This design was run with a modified .lib file in place of the original IHP SG13G2 PDK's. Gate delays, capacitances and power were changed (see the excerpt below), so these are not the results of the original IHP SG13G2. The PDK's .lef, .gds and wire RC files are unchanged.

$ cat src/rtl/mult_share_arbiter.sv
// Round-robin arbiter sharing one shift-add multiplier among NREQ requesters,
// with operand capture, handshake sequencing and a done-watchdog.
module mult_share_arbiter #(
   parameter int unsigned NREQ    = 4,
   parameter int unsigned W       = 24,
   parameter int unsigned TIMEOUT = 64
) (
   input  logic                clk,
   input  logic                reset,
   input  logic [NREQ-1:0]     req,
   input  logic [NREQ*W-1:0]   req_a,
   input  logic [NREQ*W-1:0]   req_b,
   output logic [NREQ-1:0]     grant,
   output logic [NREQ-1:0]     resp_valid,
   output logic [W-1:0]        resp_product,
   output logic                resp_err,
   output logic                busy,
   output logic [W-1:0]        mul_a,
   output logic [W-1:0]        mul_b,
   output logic                mul_available,
   output logic                mul_reset_n,
   input  logic                mul_status,
   input  logic                mul_done,
   input  logic [W-1:0]        mul_product
);

   localparam int unsigned PW = (NREQ > 1) ? $clog2(NREQ) : 1;
   localparam int unsigned CW = $clog2(TIMEOUT);

   typedef enum logic [1:0] {IDLE, ISSUE, WAIT, RESP} state_t;

   state_t          state, state_nxt;
   logic [PW-1:0]   rr_ptr, owner, win;
   logic            win_vld;
   logic [CW-1:0]   wd_cnt;
   logic            wd_hit;
   logic            grant_q;
   logic            err_q;
   logic [NREQ-1:0] owner_oh;

   // First requester at or above rr_ptr, wrapping modulo NREQ.
   always_comb begin
      int unsigned   idx;
      logic [PW-1:0] cand;
      win     = '0;
      win_vld = 1'b0;
      idx     = 0;
      cand    = '0;
      for (int unsigned k = 0; k < NREQ; k++) begin
         idx  = (32'(rr_ptr) + k) % NREQ;
         cand = PW'(idx);
         if (!win_vld && req[cand]) begin
            win_vld = 1'b1;
            win     = cand;
         end
      end
   end

   // A done arriving on the last allowed cycle wins over the abort.
   assign wd_hit = ((state == ISSUE) || ((state == WAIT) && !mul_done)) &&
                   (wd_cnt == CW'(TIMEOUT - 1));

   always_ff @(posedge clk) begin
      if (reset) state <= IDLE;
      else       state <= state_nxt;
   end

   always_comb begin
      state_nxt = state;
      case (state)
         IDLE:    if (win_vld) state_nxt = ISSUE;
         ISSUE:   if (wd_hit) state_nxt = RESP;
                  else if (mul_status) state_nxt = WAIT;
         WAIT:    if (mul_done || wd_hit) state_nxt = RESP;
         RESP:    state_nxt = IDLE;
         default: state_nxt = IDLE;
      endcase
   end

   always_ff @(posedge clk) begin
      if (reset) begin
         mul_a        <= '0;
         mul_b        <= '0;
         resp_product <= '0;
         owner        <= '0;
         rr_ptr       <= '0;
         wd_cnt       <= '0;
         grant_q      <= 1'b0;
         err_q        <= 1'b0;
      end else begin
         grant_q <= 1'b0;
         case (state)
            IDLE: begin
               if (win_vld) begin
                  mul_a   <= req_a[win*W +: W];
                  mul_b   <= req_b[win*W +: W];
                  owner   <= win;
                  rr_ptr  <= (win == PW'(NREQ - 1)) ? '0 : win + PW'(1);
                  grant_q <= 1'b1;
                  wd_cnt  <= '0;
               end
            end
            ISSUE, WAIT: begin
               wd_cnt <= wd_cnt + CW'(1);
               if ((state == WAIT) && mul_done) begin
                  resp_product <= mul_product;
                  err_q        <= 1'b0;
               end else if (wd_hit) begin
                  resp_product <= '0;
                  err_q        <= 1'b1;
               end
            end
            default: ;
         endcase
      end
   end

   assign owner_oh = NREQ'(1) << owner;

   always_comb begin
      grant         = '0;
      resp_valid    = '0;
      resp_err      = 1'b0;
      busy          = (state != IDLE);
      mul_available = (state == ISSUE);
      mul_reset_n   = ~reset & ~wd_hit;
      if (grant_q) grant = owner_oh;
      if (state == RESP) begin
         resp_valid = owner_oh;
         resp_err   = err_q;
      end
   end

endmodule

$ cat config.mk
export PLATFORM = ihp-sg13g2
export DESIGN_NAME = mult_share_arbiter
export DESIGN_NICKNAME = d
export VERILOG_FILES = /design/src/rtl/mult_share_arbiter.sv
export SDC_FILE = /design/constraint.sdc
export NUM_CORES = 1
export LEC_CHECK = 0
export BUFFER_PORTS_ARGS = -buffer_cell sg13g2_buf_2
export CAP_MARGIN = 20
export CORE_UTILIZATION = 42
export CTS_BUF_LIST = sg13g2_buf_2
export DETAILED_ROUTE_END_ITERATION = 10
export HOLD_SLACK_MARGIN = 0.02
export LIB_FILES = /design/modified/sg13g2_stdcell_typ_1p20V_25C.lib
export PLACE_DENSITY = 0.81
export SLEW_MARGIN = 20
export SYNTH_ARGS = -nofsm -noshare
export SYNTH_HDL_FRONTEND = slang
export SYNTH_SLANG_ARGS = --single-unit
$ cat constraint.sdc
create_clock -name clk -period 4 [get_ports clk]
set_clock_uncertainty 0.15 [all_clocks]
set_input_delay 0.8 -clock clk [delete_from_list [all_inputs] [get_ports clk]]
set_output_delay 0.8 -clock clk [all_outputs]
set_load 0.01 [all_outputs]
$ cat ihp-sg13g2_excerpts/config.mk
# From ihp-sg13g2/config.mk (excerpt)
# A value set with ?= is a default, which the design's own settings replace.
export DONT_USE_CELLS += \
sg13g2_lgcp_1 \
sg13g2_sighold \
sg13g2_slgcp_1 \
sg13g2_dfrbp_2
export IO_PLACER_V ?= Metal2
export IO_PLACER_H ?= Metal3
export MIN_ROUTING_LAYER    ?= Metal2
export MAX_ROUTING_LAYER    ?= Metal5
$ cat ihp-sg13g2_excerpts/tech.lef
# From ihp-sg13g2/lef/sg13g2_tech.lef (excerpt)
LAYER Metal1
  TYPE ROUTING ;
  DIRECTION HORIZONTAL ;
  PITCH 0.42 ;
  WIDTH 0.16 ;
END Metal1
LAYER Metal2
  TYPE ROUTING ;
  DIRECTION VERTICAL ;
  PITCH 0.48 ;
  WIDTH 0.20 ;
END Metal2
LAYER Metal3
  TYPE ROUTING ;
  DIRECTION HORIZONTAL ;
  PITCH 0.42 ;
  WIDTH 0.20 ;
END Metal3
LAYER Metal4
  TYPE ROUTING ;
  DIRECTION VERTICAL ;
  PITCH 0.48 ;
  WIDTH 0.20 ;
END Metal4
LAYER Metal5
  TYPE ROUTING ;
  DIRECTION HORIZONTAL ;
  PITCH 0.42 ;
  WIDTH 0.20 ;
END Metal5
# From ihp-sg13g2/lef/sg13g2_stdcell.lef (excerpt)
SITE CoreSite
  CLASS CORE ;
  SIZE 0.48 BY 3.78 ;
END CoreSite
$ cat ihp-sg13g2_excerpts/setRC.tcl
# From ihp-sg13g2/setRC.tcl (excerpt)
# kohm/um and pF/um, for estimates until the routed wires are extracted.
set_layer_rc -layer Metal2 -resistance 2.53519E-03 -capacitance 1.69121E-04
set_layer_rc -layer Metal3 -resistance 1.54329E-03 -capacitance 1.82832E-04
set_layer_rc -layer Metal4 -resistance 6.31424E-04 -capacitance 1.66454E-04
set_layer_rc -layer Metal5 -resistance 6.84051E-04 -capacitance 8.57431E-05
set_wire_rc -signal -resistance 2.07259E-03 -capacitance 1.73072E-04
set_wire_rc -clock -resistance 2.48603E-03 -capacitance 1.44812E-04
$ cat ihp-sg13g2_excerpts/modified/cells.lib
/* modified .lib (not the original values) */
/* Excerpt of the modified library that the flow read. Cells: for some kinds of gate, the type with
   the most total area after synthesis of the first run. Some cells of the worst setup path after
   synthesis of the first run are included. Some of that path's arcs have their delay table, with
   only the index points near the path's slews and loads. Where several tables fit an arc's edges,
   the slowest sets its delay; tables that set no delay on this path are left out. The other tables
   are samples, cut to their first index points. Other cells, attributes and tables are omitted. */
/* /design/modified/sg13g2_stdcell_typ_1p20V_25C.lib (modified) */
library (sg13g2_stdcell_typ_1p20V_25C) {
  delay_model : table_lookup;
  capacitive_load_unit (1,pf);
  leakage_power_unit : "1pW";
  time_unit : "1ns";
  voltage_unit : "1V";
  nom_voltage : 1.2;
  power_lut_template (POWER_7x7ds1) {
    variable_1 : input_transition_time;
    variable_2 : total_output_net_capacitance;
  }
  lu_table_template (TIMING_DELAY_7x7ds1) {
    variable_1 : input_net_transition;
    variable_2 : total_output_net_capacitance;
  }
  power_lut_template (passive_POWER_7x1ds1) {
    variable_1 : input_transition_time;
  }
  cell (sg13g2_a221oi_1) {
    area : 14.5152;
    pin (Y) {
      direction : "output";
      function : "!((A1*A2)+(B1*B2)+C1)";
      timing () {
        related_pin : "A2";
        timing_sense : negative_unate;
        timing_type : combinational;
        when : "(A1 * B1 * !B2 * !C1)";
        cell_rise (TIMING_DELAY_7x7ds1) {
          index_1 ("0.0186, 0.0966, 0.174");
          index_2 ("0.001, 0.0234");
          values ( \
            "0.177932, 0.477418", \
            "0.223332, 0.524704", \
            "0.254175, 0.559833" \
          );
        }
      }
    }
    pin (A1) {
      direction : "input";
      capacitance : 0.00246224;
      rise_capacitance : 0.00244124;
      fall_capacitance : 0.00248324;
    }
    pin (A2) {
      direction : "input";
      capacitance : 0.00249205;
      rise_capacitance : 0.00253213;
      fall_capacitance : 0.00245198;
    }
    pin (B1) {
      direction : "input";
      capacitance : 0.00242736;
      rise_capacitance : 0.00242045;
      fall_capacitance : 0.00243427;
    }
    pin (B2) {
      direction : "input";
      capacitance : 0.00250709;
      rise_capacitance : 0.00256076;
      fall_capacitance : 0.00245343;
    }
    pin (C1) {
      direction : "input";
      capacitance : 0.0023704;
      rise_capacitance : 0.0024347;
      fall_capacitance : 0.0023061;
    }
  }
  cell (sg13g2_a22oi_1) {
    area : 10.8486;
    cell_leakage_power : 299.948;
    pin (Y) {
      direction : "output";
      function : "!((A1*A2)+(B1*B2))";
      internal_power () {
        related_pin : "B2";
        rise_power (POWER_7x7ds1) {
          index_1 ("0.0186, 0.0966");
          index_2 ("0.001, 0.0234, 0.039");
          values ( \
            "0.00197188, 0.00215808, 0.00214909", \
            "0.00177009, 0.00198577, 0.00203181" \
          );
        }
      }
    }
    pin (A1) {
      direction : "input";
      capacitance : 0.002576;
      rise_capacitance : 0.00255687;
      fall_capacitance : 0.00259512;
    }
    pin (A2) {
      direction : "input";
      capacitance : 0.00256942;
      rise_capacitance : 0.00261206;
      fall_capacitance : 0.00252679;
    }
    pin (B1) {
      direction : "input";
      capacitance : 0.00252143;
      rise_capacitance : 0.00263529;
      fall_capacitance : 0.00240758;
    }
    pin (B2) {
      direction : "input";
      capacitance : 0.00250277;
      rise_capacitance : 0.0025554;
      fall_capacitance : 0.00245016;
    }
  }
  cell (sg13g2_and3_1) {
    area : 12.7008;
    cell_leakage_power : 165.728;
    pin (X) {
      direction : "output";
      function : "(A*B*C)";
      timing () {
        related_pin : "A";
        timing_sense : positive_unate;
        timing_type : combinational;
        cell_rise (TIMING_DELAY_7x7ds1) {
          index_1 ("0.0186, 0.0966");
          index_2 ("0.001, 0.0234, 0.039");
          values ( \
            "0.104284, 0.191989, 0.242986", \
            "0.141172, 0.229469, 0.2808" \
          );
        }
      }
    }
    pin (A) {
      direction : "input";
      capacitance : 0.00251036;
      rise_capacitance : 0.00250331;
      fall_capacitance : 0.0025174;
    }
    pin (B) {
      direction : "input";
      capacitance : 0.00248927;
      rise_capacitance : 0.00253096;
      fall_capacitance : 0.00244757;
    }
    pin (C) {
      direction : "input";
      capacitance : 0.00249726;
      rise_capacitance : 0.00255084;
      fall_capacitance : 0.00244367;
    }
  }
  cell (sg13g2_buf_16) {
    area : 45.36;
    cell_leakage_power : 2881.61;
    pin (X) {
      direction : "output";
      function : "A";
      timing () {
        related_pin : "A";
        timing_sense : positive_unate;
        timing_type : combinational;
        cell_rise (TIMING_DELAY_7x7ds1) {
          index_1 ("0.0186, 0.0966");
          index_2 ("0.001, 0.3744");
          values ( \
            "0.0878723, 0.204009", \
            "0.146968, 0.264978" \
          );
        }
      }
    }
    pin (A) {
      direction : "input";
      capacitance : 0.0129579;
      rise_capacitance : 0.0131752;
      fall_capacitance : 0.0127406;
    }
  }
  cell (sg13g2_buf_8) {
    area : 23.5872;
    pin (X) {
      direction : "output";
      function : "A";
      timing () {
        related_pin : "A";
        timing_sense : positive_unate;
        timing_type : combinational;
        cell_rise (TIMING_DELAY_7x7ds1) {
          index_1 ("0.174, 0.3294, 0.6408");
          index_2 ("0.001, 0.1872");
          values ( \
            "0.185693, 0.304982", \
            "0.241535, 0.367831", \
            "0.318528, 0.459826" \
          );
        }
      }
    }
    pin (A) {
      direction : "input";
      capacitance : 0.00650999;
      rise_capacitance : 0.00661873;
      fall_capacitance : 0.00640127;
    }
  }
  cell (sg13g2_dfrbpq_1) {
    area : 48.9888;
    cell_leakage_power : 770.879;
    pin (Q) {
      direction : "output";
      function : "IQ";
      timing () {
        related_pin : "CLK";
        timing_sense : non_unate;
        timing_type : rising_edge;
        cell_rise (TIMING_DELAY_7x7ds1) {
          index_1 ("0.0186, 0.0966, 0.174");
          index_2 ("0.001, 0.0234");
          values ( \
            "0.248536, 0.352274", \
            "0.308274, 0.412926", \
            "0.349088, 0.453548" \
          );
        }
      }
    }
    pin (CLK) {
      direction : "input";
      capacitance : 0.00182799;
      rise_capacitance : 0.00195977;
      fall_capacitance : 0.00167424;
      internal_power () {
        rise_power (passive_POWER_7x1ds1) {
          index_1 ("0.0186, 0.0966");
          values ( \
            "0.00773276, 0.00746235" \
          );
        }
      }
    }
    pin (D) {
      direction : "input";
      capacitance : 0.000936949;
      rise_capacitance : 0.00093029;
      fall_capacitance : 0.000943615;
    }
    pin (RESET_B) {
      direction : "input";
      capacitance : 0.0033572;
      rise_capacitance : 0.00336375;
      fall_capacitance : 0.00335173;
    }
    ff (IQ,IQN) {
      clear : "RESET_B'";
      clocked_on : "CLK";
      next_state : "D";
    }
  }
  cell (sg13g2_inv_1) {
    area : 5.4432;
    cell_leakage_power : 115.926;
    pin (Y) {
      direction : "output";
      function : "!(A)";
      timing () {
        related_pin : "A";
        timing_sense : negative_unate;
        timing_type : combinational;
        cell_rise (TIMING_DELAY_7x7ds1) {
          index_1 ("0.0186, 0.0966");
          index_2 ("0.001, 0.0234, 0.039");
          values ( \
            "0.0220042, 0.0908397, 0.137107", \
            "0.0426217, 0.136296, 0.184406" \
          );
        }
      }
    }
    pin (A) {
      direction : "input";
      capacitance : 0.00206456;
      rise_capacitance : 0.00210182;
      fall_capacitance : 0.00202731;
    }
  }
  cell (sg13g2_mux2_1) {
    area : 18.144;
    cell_leakage_power : 320.241;
    pin (X) {
      direction : "output";
      function : "(!S*A0)+(S*A1)";
      timing () {
        related_pin : "A0";
        timing_sense : positive_unate;
        timing_type : combinational;
        cell_fall (TIMING_DELAY_7x7ds1) {
          index_1 ("0.0186, 0.0966");
          index_2 ("0.001, 0.0234, 0.039");
          values ( \
            "0.169103, 0.298612, 0.363822", \
            "0.224082, 0.355489, 0.421024" \
          );
        }
      }
      timing () {
        related_pin : "S";
        timing_sense : negative_unate;
        timing_type : combinational;
        when : "(A0 * !A1)";
        cell_fall (TIMING_DELAY_7x7ds1) {
          index_1 ("0.0186, 0.0966");
          index_2 ("0.001, 0.0234");
          values ( \
            "0.241176, 0.35615", \
            "0.299266, 0.414115" \
          );
        }
      }
      internal_power () {
        related_pin : "S";
        rise_power (POWER_7x7ds1) {
          index_1 ("0.0186, 0.0966, 0.174");
          index_2 ("0.001, 0.0234");
          values ( \
            "0.00907677, 0.00945737", \
            "0.00898543, 0.00934673", \
            "0.00895423, 0.00924473" \
          );
        }
      }
    }
    pin (A0) {
      direction : "input";
      capacitance : 0.00214102;
      rise_capacitance : 0.00217372;
      fall_capacitance : 0.00210832;
    }
    pin (A1) {
      direction : "input";
      capacitance : 0.00222115;
      rise_capacitance : 0.00225371;
      fall_capacitance : 0.00218859;
    }
    pin (S) {
      direction : "input";
      capacitance : 0.00388874;
      rise_capacitance : 0.00392437;
      fall_capacitance : 0.0038531;
    }
  }
  cell (sg13g2_nand2_1) {
    area : 7.2576;
    cell_leakage_power : 93.4324;
    pin (Y) {
      direction : "output";
      function : "!(A*B)";
      timing () {
        related_pin : "B";
        timing_sense : negative_unate;
        timing_type : combinational;
        cell_fall (TIMING_DELAY_7x7ds1) {
          index_1 ("0.0966, 0.174, 0.3294");
          index_2 ("0.001, 0.0234");
          values ( \
            "0.0561127, 0.155156", \
            "0.0695329, 0.184577", \
            "0.0867931, 0.232731" \
          );
        }
      }
    }
    pin (A) {
      direction : "input";
      capacitance : 0.00274163;
      rise_capacitance : 0.00278126;
      fall_capacitance : 0.00270201;
    }
    pin (B) {
      direction : "input";
      capacitance : 0.00282921;
      rise_capacitance : 0.00294123;
      fall_capacitance : 0.00271719;
    }
  }
  cell (sg13g2_nor2_1) {
    area : 7.2576;
    cell_leakage_power : 135.995;
    pin (Y) {
      direction : "output";
      function : "!(A+B)";
      timing () {
        related_pin : "A";
        timing_sense : negative_unate;
        timing_type : combinational;
        cell_rise (TIMING_DELAY_7x7ds1) {
          index_1 ("0.0186, 0.0966, 0.174");
          index_2 ("0.001, 0.0234, 0.039");
          values ( \
            "0.0557907, 0.22998, 0.349386", \
            "0.0872621, 0.271373, 0.391181", \
            "0.104362, 0.307491, 0.428827" \
          );
        }
      }
    }
    pin (A) {
      direction : "input";
      capacitance : 0.00234132;
      rise_capacitance : 0.00231938;
      fall_capacitance : 0.00236327;
    }
    pin (B) {
      direction : "input";
      capacitance : 0.00224768;
      rise_capacitance : 0.00230443;
      fall_capacitance : 0.00219091;
    }
  }
  cell (sg13g2_o21ai_1) {
    area : 9.072;
    cell_leakage_power : 206.423;
    pin (Y) {
      direction : "output";
      function : "!((A1+A2)*B1)";
      timing () {
        related_pin : "A1";
        timing_sense : negative_unate;
        timing_type : combinational;
        cell_rise (TIMING_DELAY_7x7ds1) {
          index_1 ("0.0186, 0.0966, 0.174");
          index_2 ("0.001, 0.0234");
          values ( \
            "0.0782046, 0.261644", \
            "0.111558, 0.299557", \
            "0.133244, 0.332005" \
          );
        }
      }
    }
    pin (A1) {
      direction : "input";
      capacitance : 0.00262981;
      rise_capacitance : 0.00270206;
      fall_capacitance : 0.00255756;
    }
    pin (A2) {
      direction : "input";
      capacitance : 0.00260567;
      rise_capacitance : 0.00275148;
      fall_capacitance : 0.00245985;
    }
    pin (B1) {
      direction : "input";
      capacitance : 0.00250351;
      rise_capacitance : 0.0025737;
      fall_capacitance : 0.00243332;
    }
  }
  cell (sg13g2_or2_1) {
    area : 9.072;
    cell_leakage_power : 209.109;
    pin (X) {
      direction : "output";
      function : "(A+B)";
      timing () {
        related_pin : "A";
        timing_sense : positive_unate;
        timing_type : combinational;
        cell_rise (TIMING_DELAY_7x7ds1) {
          index_1 ("0.0186, 0.0966");
          index_2 ("0.001, 0.0234");
          values ( \
            "0.0992054, 0.21532", \
            "0.164614, 0.281649" \
          );
        }
      }
    }
    pin (A) {
      direction : "input";
      capacitance : 0.00246875;
      rise_capacitance : 0.0024593;
      fall_capacitance : 0.00247819;
    }
    pin (B) {
      direction : "input";
      capacitance : 0.00229712;
      rise_capacitance : 0.00234896;
      fall_capacitance : 0.00224527;
    }
  }
  cell (sg13g2_tiehi) {
    area : 7.2576;
    cell_leakage_power : 109.745;
    pin (L_HI) {
      direction : "output";
      function : "1";
    }
  }
  cell (sg13g2_xnor2_1) {
    area : 14.5152;
    cell_leakage_power : 321.366;
    pin (Y) {
      direction : "output";
      function : "!(A^B)";
      timing () {
        related_pin : "A";
        timing_sense : non_unate;
        timing_type : combinational;
        cell_rise (TIMING_DELAY_7x7ds1) {
          index_1 ("0.0186, 0.0966");
          index_2 ("0.001, 0.0234, 0.039");
          values ( \
            "0.0799623, 0.27403, 0.40623", \
            "0.120449, 0.321317, 0.454052" \
          );
        }
      }
    }
    pin (A) {
      direction : "input";
      capacitance : 0.00505961;
      rise_capacitance : 0.00508948;
      fall_capacitance : 0.00502974;
    }
    pin (B) {
      direction : "input";
      capacitance : 0.00457948;
      rise_capacitance : 0.00459865;
      fall_capacitance : 0.00456031;
    }
  }
}
(results with the modified .lib)
# ---- Use of the excerpt's cells after synthesis of the first run
# cell count area_um2
set synth_cell_usage {}
lappend synth_cell_usage {dfrbpq_1 86 4213.0}
lappend synth_cell_usage {mux2_1 96 1741.8}
lappend synth_cell_usage {a22oi_1 73 791.9}
lappend synth_cell_usage {nand2_1 91 660.4}
lappend synth_cell_usage {buf_16 10 453.6}
lappend synth_cell_usage {buf_8 14 330.2}
lappend synth_cell_usage {inv_1 32 174.2}
lappend synth_cell_usage {nor2_1 16 116.1}
lappend synth_cell_usage {o21ai_1 11 99.8}
lappend synth_cell_usage {a221oi_1 4 58.1}
lappend synth_cell_usage {xnor2_1 2 29.0}
lappend synth_cell_usage {and3_1 2 25.4}
lappend synth_cell_usage {or2_1 1 9.1}
lappend synth_cell_usage {tiehi 1 7.3}
lappend synth_cell_usage {{types not in the excerpt (19)} 73 751.2}
lappend synth_cell_usage {total 512 9461.2}

# ---- Cell delays on the worst setup path before layout of the first run
# Ideal clock, no wire load.
dict set report synth_launch {
  kind {input port to flip-flop}
  input_arrival_ns 0.8000
}
# cell arc edge_in_out input_slew_ns fanout load_cap_pF cell_delay_ns t_out_ns
set synth_path_arcs {}
lappend synth_path_arcs {mux2_1 {A0 -> X} {fall -> fall} 0.0000 1 0.0024 0.1644 0.9644}
lappend synth_path_arcs {a221oi_1 {A2 -> Y} {fall -> rise} 0.0578 1 0.0066 0.2761 1.2405}
lappend synth_path_arcs {buf_8 {A -> X} {rise -> rise} 0.2280 10 0.0595 0.2434 1.4838}
lappend synth_path_arcs {buf_16 {A -> X} {rise -> rise} 0.0798 10 0.0392 0.1463 1.6301}
lappend synth_path_arcs {mux2_1 {S -> X} {rise -> fall} 0.0416 1 0.0024 0.2657 1.8958}
lappend synth_path_arcs {a22oi_1 {B2 -> Y} {fall -> rise} 0.0578 1 0.0029 0.1120 2.0079}
lappend synth_path_arcs {nand2_1 {B -> Y} {rise -> fall} 0.1080 1 0.0009 0.0578 2.0657}
dict set report synth_path_end {
  arrival_ns 2.0657
  t_required_ns 3.6585
  path_slack_ns 1.5928
}

(results with the modified .lib)
==> results of run 1 <==
-- worst min path at each step --
stage,end,slack (ps),depth (start not counted)
6_report,mul_b[14],270,2
5_1_grt,resp_product[21],290,3
3_3_place_gp,mul_a[13],230,2
3_5_place_dp,mul_a[19],230,2
4_1_cts,mul_a[19],280,2
2_1_floorplan,mul_a[11],260,2
-- final cells by class --
cell class	count	area, sq um
clock buffers	27	245
fillers	1230	9530
inverters	34	192
multi-input cells	352	4120
flip-flops and latches	86	4210
tie cells	86	624
repair buffers	358	3160
-- through the flow --
stage | setup slack, ps | area [sq um]
floorplan | 1590 | 10100
global placement | 696 | 12300
detailed placement | 553 | 12300
CTS | 1020 | 12500
global route | 766 | 12500
finish | 1060 | 12500
-- metal layers --
metal / GRT usage, % / vias up
Metal1: - / 2626
Metal2: 22.0 / 2126
Metal3: 15.0 / 88
Metal4: 0.210 / 0
Metal5: 0 / -
-- cell usage in the layout (no fill, tap or decap), drive strengths merged --
cell and count:
o21ai 11, mux2 97, nor2 20, inv 34, nor3 8, tiehi 86
nand2 102, buf 385, a22oi 73, dfrbpq 86, and3 3, a21oi 16
and2 3, nand2b 2, nor2b 5, a221oi 4, or2 1, nor4 1
nand3b 3, and4 1, xnor2 2
-- flip-flops by register name, indices dropped and copies added, names as in the netlist --
signal and flops:
mul_a 24, wd_cnt 6, owner 2, rr_ptr 2, mul_b 24, state 2, resp_product 24, grant_q 1
err_q 1
-- power by group --
part	switching, mW	internal, mW
clock network	0.147	0.0883
logic	0.206	0.221
registers	0.0281	0.885
-- worst min-delay path: stages (launching register included) --
cell	delay [ps]
dfrbpq_1	320
nand2_1	40
nand2_1	30
-- logic make-up (layout without fill, tap and decap cells) --
kind of cell | Yosys count | after routing | share of synthesized area (%)
buffers and inverters | 73 | 419 | 11.9
AOI/OAI and AO/OA | 104 | 104 | 11.6
DFF | 86 | 86 | 44.5
xor gates and xnor gates | 2 | 2 | 0.307
muxes | 97 | 97 | 18.6
and+or+nand+nor | 149 | 149 | 13.0
other | 1 | 86 | 0.0767
==> results.md, run 1 <==
* Uppermost layer routed: Metal4
* FF-to-FF Start: rr_ptr[1]
* Final nets at 1159
* Largest net degree at the start of global routing at 17
* Dominant register cell in the synthesized netlist: dfrbpq_1
* Die extent in y at 185 microns
* Max-fanout violation count at 1
* DP Wirelength at 20.9 mm
* Tap cell count at 0
* CTS tree: built
* H-tree levels at 4
* Failing checks: fanout limit
* Initial antenna violation count at 0
* Post-synth top area share at 44.5%
* Cells after DPL at 916
* Vias in the first global route at 5128
* Iteration-0 DRC count of the detailed router at 175
* Post-CTS setup buffer count at 0
* Synth Register Bits at 86
* CP endpoint kind: flip-flop
* Clock Sinks at 86
* Seq/Total Area, Yosys at 44.5%
* Max_slew headroom at 69.8%
* Total Power at 1.58 mW
* Top delay family on crit path: buffers and inverters
* Max-cap viol count at 0
* TritonCTS buffer count at 17
* Share of layout cells above drive strength 1 at 37.8%
* Critical path destination: mul_a[2]
* First-pass GRT wire length at 35.0 mm
* GRT Overall Usage at 9.12%
* Final period util at 73.5%
* Hold Startpoint: mul_b[14]
* Warnings, synthesis at 1
* Critical path's slowest cell: mux2_1
* Pre-Repair DR Iteration Count at 4
* Die width at 185 microns
* Root buf cell: buf_2
* Clock slew at reported path FFs at 90 ps
* Synth Instances at 512
* Maximum vdd ir drop at 2.35 mV
* Fin util at 56.8%
* Core area at 0.0221 sq mm
* Skew-Pair Late Insertion Delay at 510 ps
* Status: finished, violations left
* Gr ovfl total at 0
* Leak at 1240 nW
* CP peak stage delay at 390 ps
* Hold slack at 272 ps
* Post-route minimum period at 2940 ps
* Final ANT Viol Nets at 0
* WL final at 24.2 mm
* Port Buffers at 307
* Max Clk Rate at 340 MHz
* Core Rows at 39
* R2r worst-path depth at 8
* Critical Path AT at 3120 ps
* CTS Buffer Depth at 2
* CP cell instances: mux2_1 > a221oi_1 > buf_1 > buf_1 > buf_1 > mux2_1 > a22oi_1 > nand2_1
* Setup CP Type: reg2reg
* Mean Syn Cell Area at 18.5 sq um
* Via-per-instance ratio at 5.13
* Setup TNS at 0 ps
* Final hold vios at 0
* Max-slew violations at 0
* RSZ-0062 raised after global routing: false
* Slew @ Worst Pin at 756 ps
* Final setup viols at 0
* Die area at 0.0343 sq mm
* Required time worst endpoint at 4180 ps
* Synth cell types at 33
* Crit path buf inv count at 3
* Commonest cells post-synth: mux2_1 (96), nand2_1 (91), dfrbpq_1 (86)
* Residual DRC at 0
* CP max FO at 8
* Post-CTS Resized at 0
* Routed WL per cell at 25.6 microns
* Routed length on Metal4 at 488 microns
* Top cells by area, synth: dfrbpq_1 (45%), mux2_1 (18%), a22oi_1 (8.4%)
* Via count at 4840
* Post-CTS Hold Buffers at 0
* N_diodes at 0
* Initial Util at 42.9%
* Worst hold path class: reg2reg
* Dominant cell type by area after synthesis: dfrbpq_1
* Setup crit start kind: flip-flop
* Post-Syn Area at 0.00946 sq mm
* Crit path from: rr_ptr[1]
* DRT Metal2 WL at 12.7 mm
* R2R setup slack at 1060 ps
* Metal3 WL at 11.0 mm
* Crit path depth at 8
* Most frequent CP cell: buf_1
* R2r endpoint: mul_a[2]
* Top-count cell post-synth: mux2_1
* IO Count at 308
* Cell Count, Final, Fillers Out at 943
* Power Dens Cells at 126 mW/mm^2
* Routability congestion estimate at 0.655
* Area delta synth->final at 32.6%
No activity file was read; power rests on OpenSTA's default activity.
==> run 2: changes to the inputs <==
PLACE_DENSITY = 0.84   (was 0.81)
clock period = 2.4 ns   (was 4 ns; I/O delays follow)
(results with the modified .lib)
==> run 2 against run 1 <==
Against the previous run:
- the flow still finishes with violations (fanout limit)
- fmax rose by 30%
- setup slack got worse by 930 ps
- routed wire length rose by 5.7%
- clock-buffer cell count did not move
- sequential share of layout area fell by 1.2 points
- via count rose by 5.2%
- critical path depth fell by 1
==> results.md, run 2 (synthesis gave the netlist of run 1 again) <==
* Power Dens Cells at 206 mW/mm^2 (was 126 mW/mm^2)
* Final nets at 1198 (was 1159)
* Tap cell count at 0 (unchanged)
* Setup CP Type: reg2reg (unchanged)
* Pre-Repair DR Iteration Count at 4 (unchanged)
* First-pass GRT wire length at 36.1 mm (was 35.0 mm)
* Slew @ Worst Pin at 463 ps (was 756 ps)
* Gr ovfl total at 0 (unchanged)
* H-tree levels at 4 (unchanged)
* CP max FO at 7 (was 8)
* Die width at 185 microns (unchanged)
* Initial Util at 42.9% (unchanged)
* Root buf cell: buf_2 (unchanged)
* Fin worst setup slack at 129 ps (was 1060 ps)
* Leak at 1200 nW (was 1240 nW)
* Max-cap viol count at 0 (unchanged)
* Setup crit start kind: flip-flop (unchanged)
* Via-per-instance ratio at 5.18 (was 5.13)
* Clock Sinks at 86 (unchanged)
* CP endpoint kind: flip-flop (unchanged)
* RSZ-0062 raised after global routing: true (was false)
* Setup TNS at 0 ps (unchanged)
* Post-route minimum period at 2270 ps (was 2940 ps)
* WL final at 25.5 mm (was 24.2 mm)
* DP Wirelength at 21.2 mm (was 20.9 mm)
* Die extent in y at 185 microns (unchanged)
* Final ANT Viol Nets at 0 (unchanged)
* Max_slew headroom at 81.5% (was 69.8%)
* Maximum vdd ir drop at 2.86 mV (was 2.35 mV)
* Core Rows at 39 (unchanged)
* Skew-Pair Late Insertion Delay at 510 ps (about the same)
* Failing checks: fanout limit (unchanged)
* Final setup viols at 0 (unchanged)
* Via count at 5090 (was 4840)
* Core area at 0.0221 sq mm (unchanged)
* Residual DRC at 0 (unchanged)
* Status: finished, violations left (unchanged)
* IO Count at 308 (unchanged)
* Fill count at 1201 (was 1230)
* Worst hold path class: in2reg (was reg2reg)
* Largest net degree at the start of global routing at 17 (unchanged)
* Max Clk Rate at 440 MHz (was 340 MHz)
* Critical Path AT at 2450 ps (was 3120 ps)
* Final period util at 94.6% (was 73.5%)
* Worst slack, placed at -316 ps (was 553 ps)
* TritonCTS buffer count at 17 (unchanged)
* Final hold vios at 0 (unchanged)
* Die area at 0.0343 sq mm (unchanged)
* Cell Count, Final, Fillers Out at 982 (was 943)
* Area delta synth->final at 38.0% (was 32.6%)
* Iteration-0 DRC count of the detailed router at 291 (was 175)
* Most frequent cells in the layout: buf_2 (359), mux2_1 (96), nand2_1 (91) (was buf_2 (334), mux2_1 (96), nand2_1 (91))
* Port Buffers at 307 (unchanged)
* Routability congestion estimate at 0.623 (was 0.655)
* Biggest regs: mul_a: 24 flops, mul_b: 24 flops, resp_product: 24 flops (unchanged)
* N_diodes at 0 (unchanged)
* Initial antenna violation count at 0 (unchanged)
* Most common cell after layout, fill and taps aside: buf_2 (unchanged)
* Share of layout cells above drive strength 1 at 40.2% (was 37.8%)
* Vias in the first global route at 5206 (was 5128)
* Max-slew violations at 0 (unchanged)
* Cells after DPL at 934 (was 916)
* GRT Overall Usage at 9.31% (was 9.12%)
* Clock slew at reported path FFs at 90 ps (about the same)
* CTS Buffer Depth at 2 (unchanged)
* Required time worst endpoint at 2580 ps (was 4180 ps)
* CTS tree: built (unchanged)
* Max-fanout violation count at 1 (unchanged)
* Routed WL per cell at 26.0 microns (was 25.6 microns)
## run 2: cell count changes in the layout (fill, tap and decap cells not counted), sizes merged
| cell | previous run | this run |
|---|---|---|
| buf | 385 | 411 |
| dlygate4sd3 | 0 | 13 |
## run 2: worst max-delay path: stages (launching register included)
cell and delay [ps]:
dfrbpq_2 340, mux2_1 290, a221oi_1 280, buf_2 280, buf_4 220, mux2_1 310
a22oi_1 140, nand2_1 90
## run 2: worst paths after layout
check                 start               to  slack [ps]  depth (start not counted)
max               rr_ptr[1]        mul_a[23]         130                          7
min          mul_product[1]  resp_product[1]         100                          3
max reg2reg       rr_ptr[1]        mul_a[23]         130                          7
min reg2reg       mul_b[14]        mul_b[14]         270                          2
## run 2: routing by layer
| metal | GRT usage [%] | wire, microns | vias up |
|---|---|---|---|
| Metal1 | - | - | 2699 |
| Metal3 | 14.6 | 10900 | 75 |
| Metal2 | 23.6 | 14300 | 2316 |
| Metal5 | 0 | 0 | - |
| Metal4 | 0 | 280 | 0 |
## run 2: power breakdown
group	total [mW]	switching, mW	internal [mW]
Clock	0.397	0.249	0.147
Combinational	0.766	0.363	0.402
Sequential	1.52	0.0477	1.48
Total	2.69	0.660	2.03
## run 2: cell type report
type                            instances  area, sq um  area share [%]
Timing Repair Buffer                  397         3650            27.9
Multi-Input combinational cell        352         4130            31.6
Sequential cell                        86         4220            32.3
Clock buffer                           27          245            1.88
Tie cell                               86          624            4.78
Inverter                               34          192            1.47
## run 2: repair_timing
action | CTS | global route
hold endpoints to repair | 0 | 14
hold buffers | 0 | 13
setup buffers | 0 | 8
setup endpoints to repair | 2 | 68
gates resized for setup | 1 | 20
pin swaps | 0 | 3
## run 2: stage by stage
stage	power, mW	cell area, sq um	util, %	hold slack, ps
final	2.69	13100	59.2	98.7
after global routing	2.84	13100	59.2	-7.76
after CTS	2.68	12700	57.6	51.3
after detailed placement	2.30	12500	56.5	237
after global placement	2.28	12500	56.5	229
after floorplan	2.08	10100	-	262
==> run 3: changes to the inputs <==
CORE_ASPECT_RATIO = 1.1   (was unset)
(results with the modified .lib)
==> run 3 against run 2 <==
Against the previous run:
- first-iteration DRC count decreased by 3.8%
- largest power group unchanged
- the run still ends with fanout limit unresolved
- final area rose by 2.0%
- sequential share of layout area decreased by 0.65 points
- fmax is 1.0% lower
- sequential power about the same
- critical path type unchanged
- critical endpoint is now mul_b[2]
- die area about the same
==> results.md, run 3 (synthesis gave the netlist of run 1 again) <==
* Vias in the first global route at 5305 (was 5206)
* Fin area at 0.0133 sq mm (was 0.0131 sq mm)
* Die extent in y at 192 microns (was 185 microns)
* Setup CP Type: reg2reg (unchanged)
* H-tree levels at 4 (unchanged)
* Final ANT Viol Nets at 0 (unchanged)
* Hold slack at 96.8 ps (was 98.7 ps)
* CTS Buffer Depth at 2 (unchanged)
* Largest net degree at the start of global routing at 17 (unchanged)
* DP Wirelength at 21.4 mm (was 21.2 mm)
* Initial antenna violation count at 0 (unchanged)
* Failing checks: fanout limit (unchanged)
* Initial Util at 42.8% (was 42.9%)
* Setup crit start kind: flip-flop (unchanged)
* Die width at 178 microns (was 185 microns)
* Leak at 1200 nW (about the same)
* Via-per-instance ratio at 5.21 (was 5.18)
* Biggest regs: mul_a: 24 flops, mul_b: 24 flops, resp_product: 24 flops (unchanged)
* Routed WL per cell at 26.4 microns (was 26.0 microns)
* Clock slew at reported path FFs at 110 ps (was 90 ps)
* Power Dens Cells at 204 mW/mm^2 (was 206 mW/mm^2)
* Final period util at 95.6% (was 94.6%)
* Core Rows at 41 (was 39)
* Area delta synth->final at 40.8% (was 38.0%)
* CP max FO at 7 (unchanged)
* Iteration-0 DRC count of the detailed router at 280 (was 291)
* Die area at 0.0343 sq mm (about the same)
* Critical path's slowest cell: dfrbpq_1 (was dfrbpq_2)
* Gr ovfl total at 0 (unchanged)
* GRT Overall Usage at 9.45% (was 9.31%)
* CTS tree: built (unchanged)
* Residual DRC at 0 (unchanged)
* Crit path buf inv count at 3 (was 2)
* Root buf cell: buf_2 (unchanged)
* Max_slew headroom at 78.5% (was 81.5%)
* Slew @ Worst Pin at 540 ps (was 463 ps)
* Pre-Repair DR Iteration Count at 4 (unchanged)
* Via count at 5206 (was 5090)
* N_diodes at 0 (unchanged)
* First-pass GRT wire length at 36.2 mm (was 36.1 mm)
* Most frequent cells in the layout: buf_2 (359), mux2_1 (96), nand2_1 (91) (unchanged)
* CP cell instances: mux2_1 > a221oi_1 > buf_2 > buf_4 > buf_2 > mux2_1 > a22oi_1 > nand2_1 (was mux2_1 > a221oi_1 > buf_2 > buf_4 > mux2_1 > a22oi_1 > nand2_1)
* Status: finished, violations left (unchanged)
* Maximum vdd ir drop at 2.31 mV (was 2.86 mV)
* Port Buffers at 307 (unchanged)
* IO Count at 308 (unchanged)
* Final hold vios at 0 (unchanged)
* Tap cell count at 0 (unchanged)
* TritonCTS buffer count at 17 (unchanged)
* Share of layout cells above drive strength 1 at 40.2% (about the same)
* Skew-Pair Late Insertion Delay at 520 ps (was 510 ps)
* Post-route minimum period at 2290 ps (was 2270 ps)
* Worst hold path class: in2reg (unchanged)
* CP endpoint kind: flip-flop (unchanged)
* Max-fanout violation count at 1 (unchanged)
* Clock Sinks at 86 (unchanged)
* Required time worst endpoint at 2610 ps (was 2580 ps)
* Dpl cell area at 0.0125 sq mm (about the same)
* Most common cell after layout, fill and taps aside: buf_2 (unchanged)
* Routability congestion estimate at 0.649 (was 0.623)
* Max-cap viol count at 0 (unchanged)
* CP peak stage delay at 350 ps (was 340 ps)
* Final nets at 1215 (was 1198)
* RSZ-0062 raised after global routing: true (unchanged)
* Critical Path AT at 2500 ps (was 2450 ps)
* Max Clk Rate at 436 MHz (was 440 MHz)
* Max-slew violations at 0 (unchanged)
* Top delay family on crit path: multiplexers (unchanged)
* Core area at 0.0221 sq mm (about the same)
* Final setup viols at 0 (unchanged)
* WL final at 26.4 mm (was 25.5 mm)
[run 3: layer usage]
layer | global-route usage (%) | wire length [microns]
Metal4 | 0 | 466
Metal2 | 21.9 | 13400
Metal5 | 0 | 33
Metal3 | 16.4 | 12500
[run 3: cell type report]
| class | count | area, sq um |
|---|---|---|
| flip-flops and latches | 86 | 4220 |
| inverters | 34 | 192 |
| multi-input cells | 352 | 4130 |
| tie cells | 86 | 624 |
| clock buffers | 27 | 245 |
| repair buffers | 414 | 3910 |
| fillers | 1145 | 8770 |
[run 3: per-stage QoR]
step / power (mW) / worst slack, ps / instances / setup TNS [ps] / utilization (%)
after floorplan: 2.08 / 313 / 597 / 0 / -
after global placement: 2.28 / -113 / 941 / -3130 / 56.7
after detailed placement: 2.29 / -221 / 941 / -6330 / 56.7
after CTS: 2.68 / 5.83 / 968 / 0 / 57.9
after global routing: 2.87 / -33.7 / 999 / -192 / 60.3
final: 2.71 / 105 / 999 / 0 / 60.3
[run 3: final timing paths]
kind                                      start          endpoint  slack (ps)  depth (start not counted)
worst min register to register        mul_b[18]         mul_b[18]         270                          2
worst min-delay path            mul_product[20]  resp_product[20]         100                          3
worst max register to register        rr_ptr[1]          mul_b[2]         110                          8
worst max-delay path                  rr_ptr[1]          mul_b[2]         110                          8
[run 3: what timing repair did]
item	in CTS	in global routing
setup buffers	1	14
setup endpoints to repair	3	73
pin swaps	1	4
hold buffers	0	18
gates resized for setup	2	31
hold endpoints to repair	0	21
[run 3: worst reg2reg max path, stage delays in order (launching register included)]
cell and delay [ps]:
dfrbpq_1 350, mux2_1 300, a221oi_1 270, buf_2 220, buf_4 190, buf_2 170, mux2_1 290, a22oi_1 120
nand2_1 70
[run 3: where the power goes]
| part | internal, mW | switching (mW) | total [mW] |
|---|---|---|---|
| Combinational | 0.423 | 0.368 | 0.791 |
| Clock | 0.147 | 0.251 | 0.399 |
| Sequential | 1.48 | 0.0475 | 1.52 |
